$ cat config.mk
export PLATFORM = asap7
export DESIGN_NAME = mem_arbiter
export DESIGN_NICKNAME = d
export VERILOG_FILES = /design/src/rtl/mem_arbiter_pkg.sv /design/src/rtl/mem_arbiter_arb_rr2.sv /design/src/rtl/mem_arbiter.sv
export SDC_FILE = /design/constraint.sdc
export NUM_CORES = 1
export LEC_CHECK = 0
export BUFFER_PORTS_ARGS = -buffer_cell BUFx2_ASAP7_75t_R
export CORE_MARGIN = 2
export CORE_UTILIZATION = 35
export CORNER = BC
export DETAILED_ROUTE_END_ITERATION = 10
export PLACE_DENSITY = 0.68
export SYNTH_ARGS = -nofsm -noshare
export SYNTH_HDL_FRONTEND = slang
export SYNTH_SLANG_ARGS = --single-unit
$ cat constraint.sdc
# times in ps, capacitances in fF
create_clock -name clk -period 220 [get_ports clk]
set_clock_uncertainty 10 [all_clocks]
set_input_delay 11 -clock clk [delete_from_list [all_inputs] [get_ports clk]]
set_output_delay 11 -clock clk [all_outputs]
set_load 2 [all_outputs]
$ cat src/rtl/mem_arbiter_pkg.sv
`default_nettype none
// ============================================================================
//  Module      : mem_arbiter_pkg
//  Description : Shared types and constants for the data-memory arbiter.
//                State encoding and requester indices are also used by the
//                processor state machine.
//  Revision    : 1.0  initial release
// ============================================================================
package mem_arbiter_pkg;

    // Arbiter sequencing states
    typedef enum logic [1:0] {
        ST_IDLE  = 2'd0,
        ST_ISSUE = 2'd1,
        ST_WAIT  = 2'd2,
        ST_RESP  = 2'd3
    } arb_state_t;

    // Requester indices: port 0 is instruction fetch, port 1 is operand/store
    localparam logic c_req_fetch = 1'b0;
    localparam logic c_req_data  = 1'b1;

    // Supported read-latency range and the counter that walks it
    localparam int c_max_mem_lat = 4;
    localparam int c_lat_cnt_w   = 2;

    // One-hot acknowledge vector {ack1, ack0} for a given owner index
    function automatic logic [1:0] ack_onehot(input logic owner);
        return (owner == c_req_data) ? 2'b10 : 2'b01;
    endfunction

endpackage
`default_nettype wire

$ cat src/rtl/mem_arbiter_arb_rr2.sv
`default_nettype none
// ============================================================================
//  Module      : mem_arbiter_arb_rr2
//  Description : Combinational two-way round-robin picker. A lone request
//                wins outright; on a tie the requester that did not win last
//                time is chosen.
//  Revision    : 1.0  initial release
// ============================================================================
module mem_arbiter_arb_rr2
    import mem_arbiter_pkg::*;
(
    input  logic req0,
    input  logic req1,
    input  logic last_grant,
    output logic valid,
    output logic winner
);

    // Pick a winner from the two request lines and the previous owner
    always_comb begin
        valid  = req0 | req1;
        winner = c_req_fetch;
        if (req0 && req1) begin
            winner = ~last_grant;
        end else if (req1) begin
            winner = c_req_data;
        end
    end

endmodule
`default_nettype wire

$ cat src/rtl/mem_arbiter.sv
`default_nettype none
// ============================================================================
//  Module      : mem_arbiter
//  Description : Two-requester arbiter and sequencer for the single-port data
//                memory. Serves one transaction at a time, drives the memory
//                port and returns read data with a one-cycle ack pulse.
//  Revision    : 1.0  initial release
// ============================================================================
module mem_arbiter
    import mem_arbiter_pkg::*;
#(
    parameter int DATA_W  = 16,
    parameter int ADDR_W  = 16,
    parameter int MEM_LAT = 1
) (
    input  logic              clk,
    input  logic              reset,
    input  logic              req0,
    input  logic              req1,
    input  logic              we0,
    input  logic              we1,
    input  logic [ADDR_W-1:0] addr0,
    input  logic [ADDR_W-1:0] addr1,
    input  logic [DATA_W-1:0] wdata0,
    input  logic [DATA_W-1:0] wdata1,
    output logic              ack0,
    output logic              ack1,
    output logic [DATA_W-1:0] rdata,
    output logic              gnt,
    output logic              busy,
    output logic              mem_en,
    output logic              mem_we,
    output logic [ADDR_W-1:0] mem_addr,
    output logic [DATA_W-1:0] mem_wdata,
    input  logic [DATA_W-1:0] mem_rdata
);

    // Refuse to build with a latency the wait counter cannot represent
    generate
        if ((MEM_LAT < 1) || (MEM_LAT > c_max_mem_lat)) begin : g_bad_mem_lat
            $error("mem_arbiter: MEM_LAT must be within 1..%0d", c_max_mem_lat);
        end
    endgenerate

    // Counter start value so that WAIT lasts exactly MEM_LAT cycles
    localparam logic [c_lat_cnt_w-1:0] c_lat_init = c_lat_cnt_w'(MEM_LAT - 1);

    arb_state_t               r_state;
    logic                     r_last_grant;
    logic                     r_we;
    logic [c_lat_cnt_w-1:0]   r_lat_cnt;

    logic                     w_valid;
    logic                     w_winner;
    logic                     w_sel_we;
    logic [ADDR_W-1:0]        w_sel_addr;
    logic [DATA_W-1:0]        w_sel_wdata;

    mem_arbiter_arb_rr2 u_arb_rr2 (
        .req0       (req0),
        .req1       (req1),
        .last_grant (r_last_grant),
        .valid      (w_valid),
        .winner     (w_winner)
    );

    // Route the winning requester's fields toward the grant latches
    always_comb begin
        w_sel_we    = we0;
        w_sel_addr  = addr0;
        w_sel_wdata = wdata0;
        if (w_winner == c_req_data) begin
            w_sel_we    = we1;
            w_sel_addr  = addr1;
            w_sel_wdata = wdata1;
        end
    end

    // Sequencer: arbitrate, issue, wait for read data, acknowledge.
    // mem_addr/mem_wdata double as the address/data latches: they are only
    // loaded at grant time and otherwise hold their last value.
    always_ff @(posedge clk or negedge reset) begin
        if (!reset) begin
            r_state      <= ST_IDLE;
            r_last_grant <= c_req_data;
            r_we         <= 1'b0;
            r_lat_cnt    <= '0;
            gnt          <= c_req_fetch;
            busy         <= 1'b0;
            ack0         <= 1'b0;
            ack1         <= 1'b0;
            rdata        <= '0;
            mem_en       <= 1'b0;
            mem_we       <= 1'b0;
            mem_addr     <= '0;
            mem_wdata    <= '0;
        end else begin
            // Strobes are single-cycle unless re-asserted below
            ack0   <= 1'b0;
            ack1   <= 1'b0;
            mem_en <= 1'b0;
            mem_we <= 1'b0;

            case (r_state)
                ST_IDLE: begin
                    if (w_valid) begin
                        r_we         <= w_sel_we;
                        r_last_grant <= w_winner;
                        gnt          <= w_winner;
                        busy         <= 1'b1;
                        mem_en       <= 1'b1;
                        mem_we       <= w_sel_we;
                        mem_addr     <= w_sel_addr;
                        mem_wdata    <= w_sel_wdata;
                        r_state      <= ST_ISSUE;
                    end
                end

                ST_ISSUE: begin
                    if (r_we) begin
                        {ack1, ack0} <= ack_onehot(gnt);
                        r_state      <= ST_RESP;
                    end else begin
                        r_lat_cnt <= c_lat_init;
                        r_state   <= ST_WAIT;
                    end
                end

                ST_WAIT: begin
                    if (r_lat_cnt == '0) begin
                        rdata        <= mem_rdata;
                        {ack1, ack0} <= ack_onehot(gnt);
                        r_state      <= ST_RESP;
                    end else begin
                        r_lat_cnt <= r_lat_cnt - 1'b1;
                    end
                end

                ST_RESP: begin
                    // Requests are not looked at here; a held req is
                    // re-arbitrated from IDLE as a fresh transaction
                    busy    <= 1'b0;
                    r_state <= ST_IDLE;
                end

                default: begin
                    busy    <= 1'b0;
                    r_state <= ST_IDLE;
                end
            endcase
        end
    end

endmodule
`default_nettype wire

==> PnR_summary.wiki, run 1 <==
{| class="wikitable"
! Metric !! Value
|-
| Clock tree buffer depth || 2
|-
| GR Util All Layers || 6.68%
|-
| TritonCTS clock tree || built
|-
| Antenna Nets Post-Route || 0
|-
| Result of the run || finished clean
|-
| Vert. Die Dim || ~15 microns
|-
| CP Launch Type || register
|-
| I/O pin count || 140
|-
| Worst Setup SP || r_state[1]$_DFFE_PN0P_
|-
| Final count of negative-setup-slack endpoints || 0
|-
| Static leakage || roughly 0.035 uW
|-
| Total of max-cap violations || 0
|-
| Yosys top cell area share || about 52%
|-
| Number of hold violations in the final report || 0
|-
| Worst vdd rail ir drop || approximately 16 mV
|-
| Routed via count divided by cell count || about 5.6
|-
| NumNets Final || 768
|-
| Share of flip-flops with an asynchronous set or reset || 100%
|-
| Actual transition at the worst max-transition pin || 83.3 ps
|-
| Sum of negative setup slack || 0 ps
|-
| Most instantiated flip-flop cell in the synthesis netlist || DFFASRHQNx1_ASAP7_75t_R
|-
| Die X-Extent || roughly 15 microns
|-
| Number of global-route vias before repair || between 3,000 and 4,000
|-
| Synthesized area divided by synthesized cell count || approximately 0.15 sq um
|-
| Power consumption || 2650 uW
|-
| Maximum fanout count along the critical path || 37
|-
| Worst setup path category || register to register
|-
| Time the worst path needs with I/O delays and setup || ~200 ps
|-
| TritonCTS buffer count || 9
|-
| Critical Path End Type || register
|-
| First-pass GRT wire length || 1970 microns
|-
| Row cnt || 40
|-
| Cell type with the largest total area after synthesis || DFFASRHQNx1_ASAP7_75t_R
|-
| Post-DP HPWL || roughly 940 microns
|-
| Clock latency at the later pin of the worst-skew pair || around 45 ps
|-
| Top post-synthesis cells by count || DFFASRHQNx1_ASAP7_75t_R (60), INVx1_ASAP7_75t_R (59), AO21x1_ASAP7_75t_R (53)
|-
| Required time worst endpoint || about 240 ps
|-
| Synth top area cells || DFFASRHQNx1_ASAP7_75t_R (52%), OA22x2_ASAP7_75t_R (11%), AO21x1_ASAP7_75t_R (11%)
|-
| Clk root buf || BUFx4_ASAP7_75t_R
|-
| Average routed wire per standard cell || approximately 1.8 microns
|-
| DR DRC count || 0
|-
| Placeable core area || around 120 sq um
|-
| Class of the most critical hold timing path || input pin to register
|-
| Fillers || roughly 590
|-
| Most instantiated library cell after synthesis || DFFASRHQNx1_ASAP7_75t_R
|-
| Reg-to-Reg Start || r_state[1]$_DFFE_PN0P_
|-
| Post-synthesis cell type count || 25
|-
| Final routed wirelength across all metal layers || 1390 microns
|-
| Initial core utilization || roughly 37%
|-
| Number of detailed-route iterations in the first pass || 4
|-
| Hold_sp || mem_rdata[15]
|-
| Power per standard cell area || 36,300 nW/um^2
|-
| Unrepaired setup endpoints after global routing || no
|-
| Count of vias placed by the detailed router || around 4,300
|-
| Area delta synth->final || 67.1%
|-
| Number of instances in the synthesized netlist || a little under 300
|-
| Period Utilization, post-route || between 90% and 100%
|-
| Warning count from the yosys run || 1
|-
| Gpl congestion || between 0.5 and 0.6
|-
| Diode count || 0
|-
| Highest clock rate || approximately 4900 MHz
|-
| H-tree levels || 3
|-
| Resized cells post-CTS || 0
|-
| Pin count of the biggest net entering global routing || 38
|-
| Sum of overflow across all layers after global routing || 0
|-
| Share of final-layout standard cells stronger than drive strength 1 || 62.4%
|-
| Flip-flop and latch count after synthesis || 60
|-
| CTS sink cnt || 60
|-
| Total Die Area || 230 sq um
|-
| Clock-pin slew of the registers on the worst-case setup and hold paths || approximately 15 ps
|-
| Sequential share of the synthesized area || around 52%
|-
| Post-Syn Area || between 40 and 50 sq um
|-
| Headroom to the max-slew limit || about 74%
|-
| Number of buffers inserted by port buffering || 139
|-
| Layout Utilization || between 60% and 70%
|-
| Detailed Route Iter0 Violations || 102
|-
| Count of pins over their slew limit || 0
|-
| Endpoint arrival time on the critical path || between 200 and 250 ps
|}
==> flip-flops by register name (all words and copies together), names as in the netlist <==
name and count:
ack0 1, ack1 1, busy 1, gnt 1, mem_addr 16, mem_en 1
mem_wdata 16, mem_we 1, r_last_grant 1, r_lat_cnt 2, r_state 2, r_we 1
rdata 16
==> worst max-delay path: stages (launching register included) <==
cell and delay [ps]:
DFFASRHQNx1_ASAP7_75t_R 47, OA21x2_ASAP7_75t_R 24, NAND2x2_ASAP7_75t_R 20, INVx4_ASAP7_75t_R 33
OA22x2_ASAP7_75t_R 27, BUFx2_ASAP7_75t_R 13
==> cell usage in the layout, fill, tap and decap left out, types with 2 or more instances in the layout <==
cell type / netlist / layout
BUFx2_ASAP7_75t_R: 6 / 326
DFFASRHQNx1_ASAP7_75t_R: 60 / 60
TIEHIx1_ASAP7_75t_R: 1 / 60
INVx1_ASAP7_75t_R: 59 / 59
AO21x1_ASAP7_75t_R: 53 / 53
AND2x2_ASAP7_75t_R: 34 / 34
OA22x2_ASAP7_75t_R: 32 / 32
NOR2x1_ASAP7_75t_R: 15 / 15
BUFx4_ASAP7_75t_R: 0 / 9
BUFx3_ASAP7_75t_R: 2 / 8
OA21x2_ASAP7_75t_R: 7 / 7
OAI21x1_ASAP7_75t_R: 3 / 3
BUFx12_ASAP7_75t_R: 0 / 3
BUFx6f_ASAP7_75t_R: 7 / 3
OA211x2_ASAP7_75t_R: 2 / 2
AND3x1_ASAP7_75t_R: 2 / 2
NAND2x1_ASAP7_75t_R: 2 / 2
==> report_power, final <==
group          internal [uW]  switching (uW)  total [uW]  leakage, uW
sequential               714             101         814      0.00708
combinational            823             665        1490       0.0268
clock                    206             143         349      0.00150
total                   1740             909        2650       0.0354
==> kinds of logic after synthesis <==
logic type | share of synthesized area, %
AO/OA/AOI/OAI | 24.9
buffers and inverters | 11.1
flip-flops | 52.1
AND/OR/NAND/NOR | 11.4
XOR/XNOR | 0.367
other | 0.100
==> what timing repair did <==
item / 4_1_cts / 5_1_grt
setup buffers: 0 / 0
endpoints found under the hold margin: 77 / 36
setup endpoints to repair: 0 / 0
hold buffers: 117 / 67
==> routing by layer <==
layer	track usage (%)	vias up	wire, microns
M4	5.71	61	239
M6	0	0	0
M7	0	-	0
M5	2.64	0	70
M3	11.6	343	605
M2	13.3	2207	470
M1	-	1661	-
==> layout make-up <==
| class | count | area [sq um] | share of cell area (%) |
|---|---|---|---|
| Timing Repair Buffer | 334 | 24.7 | 33.8 |
| Sequential cell | 60 | 22.7 | 31.2 |
| Multi-Input combinational cell | 156 | 16.0 | 22.0 |
| Inverter | 61 | 2.73 | 3.74 |
| Tie cell | 60 | 2.62 | 3.60 |
| Tap cell | 80 | 2.33 | 3.20 |
| Clock buffer | 15 | 1.84 | 2.52 |
==> worst paths after layout <==
| check | endpoint | slack (ps) | cells after the start |
|---|---|---|---|
| worst max-delay path | mem_addr[14]$_DFFE_PN0P_ | 15 | 5 |
| worst min-delay path | rdata[15]$_DFFE_PN0P_ | 4 | 5 |
| worst max register to register | mem_addr[14]$_DFFE_PN0P_ | 15 | 5 |
| worst min register to register | gnt$_DFFE_PN0P_ | 33 | 1 |
| max in group asynchronous | r_last_grant$_DFFE_PN1P_ | 138 | 5 |
| min in group asynchronous | r_state[1]$_DFFE_PN0P_ | 9 | 5 |
==> metrics by stage <==
| step | setup slack (ps) | hold WS, ps | instances | cell area [sq um] |
|---|---|---|---|---|
| after floorplan | 52.7 | -24.8 | 355 | 46.2 |
| after global placement | 40.2 | 16.1 | 567 | 57.7 |
| after global routing | 15.2 | 2.43 | 766 | 73.0 |
| after detailed placement | 36.3 | 16.2 | 567 | 57.7 |
| final | 15.3 | 4.13 | 766 | 73.0 |
| after CTS | 24.1 | -16.8 | 699 | 68.1 |
No activity file was read; power rests on OpenSTA's default activity.
==> run 2, diff against run 1 <==
Settings changed: MAX_ROUTING_LAYER from default to M5.
==> run 2 against run 1 <==
  * Clock-buffer cell count stayed put
  * Clock power is 19% higher
  * Global-route usage is 2.1 points higher
  * Combinational power hardly changed
  * Sequential share of layout area is 0.19 points lower
  * Sequential power hardly changed
  * Via count is 0.70% higher
  * Register-to-register slack worse by 3 ps
  * Largest power group unchanged
==> PnR_summary.wiki, run 2 (synthesized netlist as in run 1, its figures left out) <==
{| class="wikitable"
! Metric !! Value
|-
| DR DRC count || 0 (unchanged)
|-
| Antenna Nets Post-Route || 0 (unchanged)
|-
| Worst-path cell with the longest stage delay || DFFASRHQNx1_ASAP7_75t_R
|-
| Number of buffers inserted by port buffering || 139 (unchanged)
|-
| Worst vdd rail ir drop || 18.2 mV (+13%)
|-
| Total Die Area || 230 sq um (unchanged)
|-
| Placeable core area || 120 sq um (unchanged)
|-
| Post-CTS repair timing setup buffer count || 0 (unchanged)
|-
| Power per standard cell area || 36,900 nW/um^2 (+1.7%)
|-
| Final count of negative-setup-slack endpoints || 0 (unchanged)
|-
| Initial core utilization || 36.5% (unchanged)
|-
| TritonCTS buffer count || 9 (unchanged)
|-
| Area delta synth->final || 68.1%
|-
| Reg-to-Reg Start || r_state[1]$_DFFE_PN0P_
|-
| Highest clock rate || 4820 MHz (-1.4%)
|-
| Vert. Die Dim || 15.2 microns (unchanged)
|-
| Standard cell area after detailed placement || 57.7 sq um (unchanged)
|-
| Class of the most critical hold timing path || input pin to register
|-
| CP Launch Type || register
|-
| Most used cells in the layout excluding fill and tap cells || BUFx2_ASAP7_75t_R (323), DFFASRHQNx1_ASAP7_75t_R (60), TIEHIx1_ASAP7_75t_R (60)
|-
| Crit path largest cell delay || 50 ps (+4 ps)
|-
| Required time worst endpoint || 241 ps (about the same)
|-
| Routed via count divided by cell count || 5.61 (+0.57%)
|-
| Worst Setup SP || r_state[1]$_DFFE_PN0P_
|-
| Row cnt || 40 (unchanged)
|-
| Finished Cell Area || 73.4 sq um (+0.60%)
|-
| Clk root buf || BUFx4_ASAP7_75t_R
|-
| Sum of overflow across all layers after global routing || 0 (unchanged)
|-
| CTS sink cnt || 60 (unchanged)
|-
| Clock latency at the later pin of the worst-skew pair || 46 ps (about the same)
|-
| Headroom to the max-slew limit || 73.8% (-0.16 points)
|-
| Maximum fanout count along the critical path || 37 (unchanged)
|-
| Average routed wire per standard cell || 1.81 microns (about the same)
|-
| Post-DP HPWL || 934 microns (-0.47%)
|-
| Period Utilization, post-route || 94.4% (+1.4 points)
|-
| I/O pin count || 140 (unchanged)
|-
| Time the worst path needs with I/O delays and setup || 208 ps (+2.98 ps)
|-
| Number of hold violations in the final report || 0 (unchanged)
|-
| Endpoint arrival time on the critical path || 229 ps (+3 ps)
|-
| Critical-path cell list || OA21x2 -> NAND2x2 -> INVx4 -> OA22x2 -> BUFx2
|-
| Number of detailed-route iterations in the first pass || 3 (-1)
|-
| Pin count of the biggest net entering global routing || 38 (unchanged)
|-
| Share of final-layout standard cells stronger than drive strength 1 || 62.4% (about the same)
|-
| Detailed Route Iter0 Violations || 87 (-15%)
|-
| Cell family contributing the most delay on the critical path || compound AO/OA/AOI/OAI gates
|-
| Actual transition at the worst max-transition pin || 83.8 ps (+0.508 ps)
|-
| Sum of negative setup slack || 0 ps (unchanged)
|-
| GR Util All Layers || 8.77% (+2.1 points)
|-
| Final routed wirelength across all metal layers || 1390 microns (+0.14%)
|-
| Diode count || 0 (unchanged)
|-
| NumNets Final || 768 (unchanged)
|-
| Die X-Extent || 15.2 microns (unchanged)
|-
| Unrepaired setup endpoints after global routing || no
|-
| Count of pins over their slew limit || 0 (unchanged)
|-
| TritonCTS clock tree || built
|-
| H-tree levels || 3 (unchanged)
|-
| Hold Slack || 3.56 ps (-0.576 ps)
|-
| Hold_sp || mem_rdata[12]
|-
| Static leakage || 0.0358 uW (+1.3%)
|-
| Result of the run || finished clean
|-
| Worst setup path category || register to register
|-
| First-pass GRT wire length || 1990 microns (+0.96%)
|-
| Biggest registers after layout || mem_addr (16), mem_wdata (16), rdata (16)
|-
| Gpl congestion || 0.613 (+11%)
|-
| Clock-pin slew of the registers on the worst-case setup and hold paths || 15 ps (about the same)
|-
| Dpl cells || 567 (unchanged)
|-
| Layout Utilization || 61.4% (+0.37 points)
|-
| Filler-free cell count of the finished design || 767 (+0.13%)
|-
| Total of max-cap violations || 0 (unchanged)
|-
| Clock tree buffer depth || 2 (unchanged)
|-
| Buf+Inv Stages, Crit Path || 2 (unchanged)
|-
| Number of global-route vias before repair || 4,007 (+2.7%)
|-
| Critical Path End Type || register
|-
| Count of vias placed by the detailed router || 4,302 (+0.70%)
|-
| Most common cell after layout, fill and taps aside || BUFx2_ASAP7_75t_R
|}
run 2: cell types whose count changed in the layout (fill, tap and decap cells not counted), sizes merged:
cell  previous run  this run
INV             61        62
run 2: report_power, final:
part	internal [uW]	switching, uW
Clock	262	153
Sequential	713	99.8
Combinational	823	661
Total	1800	914
run 2: repair_timing:
action,in CTS,in global routing
hold endpoints to repair,77,36
hold buffers,118,66
resized for setup,0,0
run 2: per-stage QoR:
stage	setup slack [ps]	total power, uW
2_1_floorplan	52.7	1730
3_5_place_dp	30.8	2010
5_1_grt	5.93	2810
4_1_cts	19.9	2640
6_report	12.3	2710
3_3_place_gp	34.2	2000
run 2: tightest hold or removal path, stage by stage:
cell	delay, ps
BUFx2_ASAP7_75t_R	10
BUFx2_ASAP7_75t_R	12
BUFx2_ASAP7_75t_R	12
AO21x1_ASAP7_75t_R	14
BUFx2_ASAP7_75t_R	12
run 2: cell type report:
| type | instances | area, sq um |
|---|---|---|
| Tie cell | 60 | 2.62 |
| Multi-Input combinational cell | 156 | 16.0 |
| Timing Repair Buffer | 334 | 24.7 |
| Sequential cell | 60 | 22.7 |
| Inverter | 61 | 2.73 |
| Tap cell | 80 | 2.33 |
| Clock buffer | 15 | 2.20 |
| Clock inverter | 1 | 0.0729 |
| Fill cell | 606 | 46.1 |
run 2: final timing paths:
| check | slack, ps | end | cells after the start |
|---|---|---|---|
| setup / recovery | 12 | mem_addr[12]$_DFFE_PN0P_ | 5 |
| hold / removal | 4 | rdata[12]$_DFFE_PN0P_ | 5 |
| setup reg to reg | 12 | mem_addr[12]$_DFFE_PN0P_ | 5 |
| hold reg to reg | 32 | gnt$_DFFE_PN0P_ | 1 |
| max in group asynchronous | 140 | r_last_grant$_DFFE_PN1P_ | 5 |
| min in group asynchronous | 8 | mem_wdata[2]$_DFFE_PN0P_ | 5 |
run 2: metal layers:
metal,vias to the layer above,GRT usage [%],routed length [microns]
M6,0,-,0
M2,2264,13.8,491
M7,-,-,0
M3,321,11.7,606
M1,1662,-,-
M4,55,5.01,220
M5,0,2.99,70
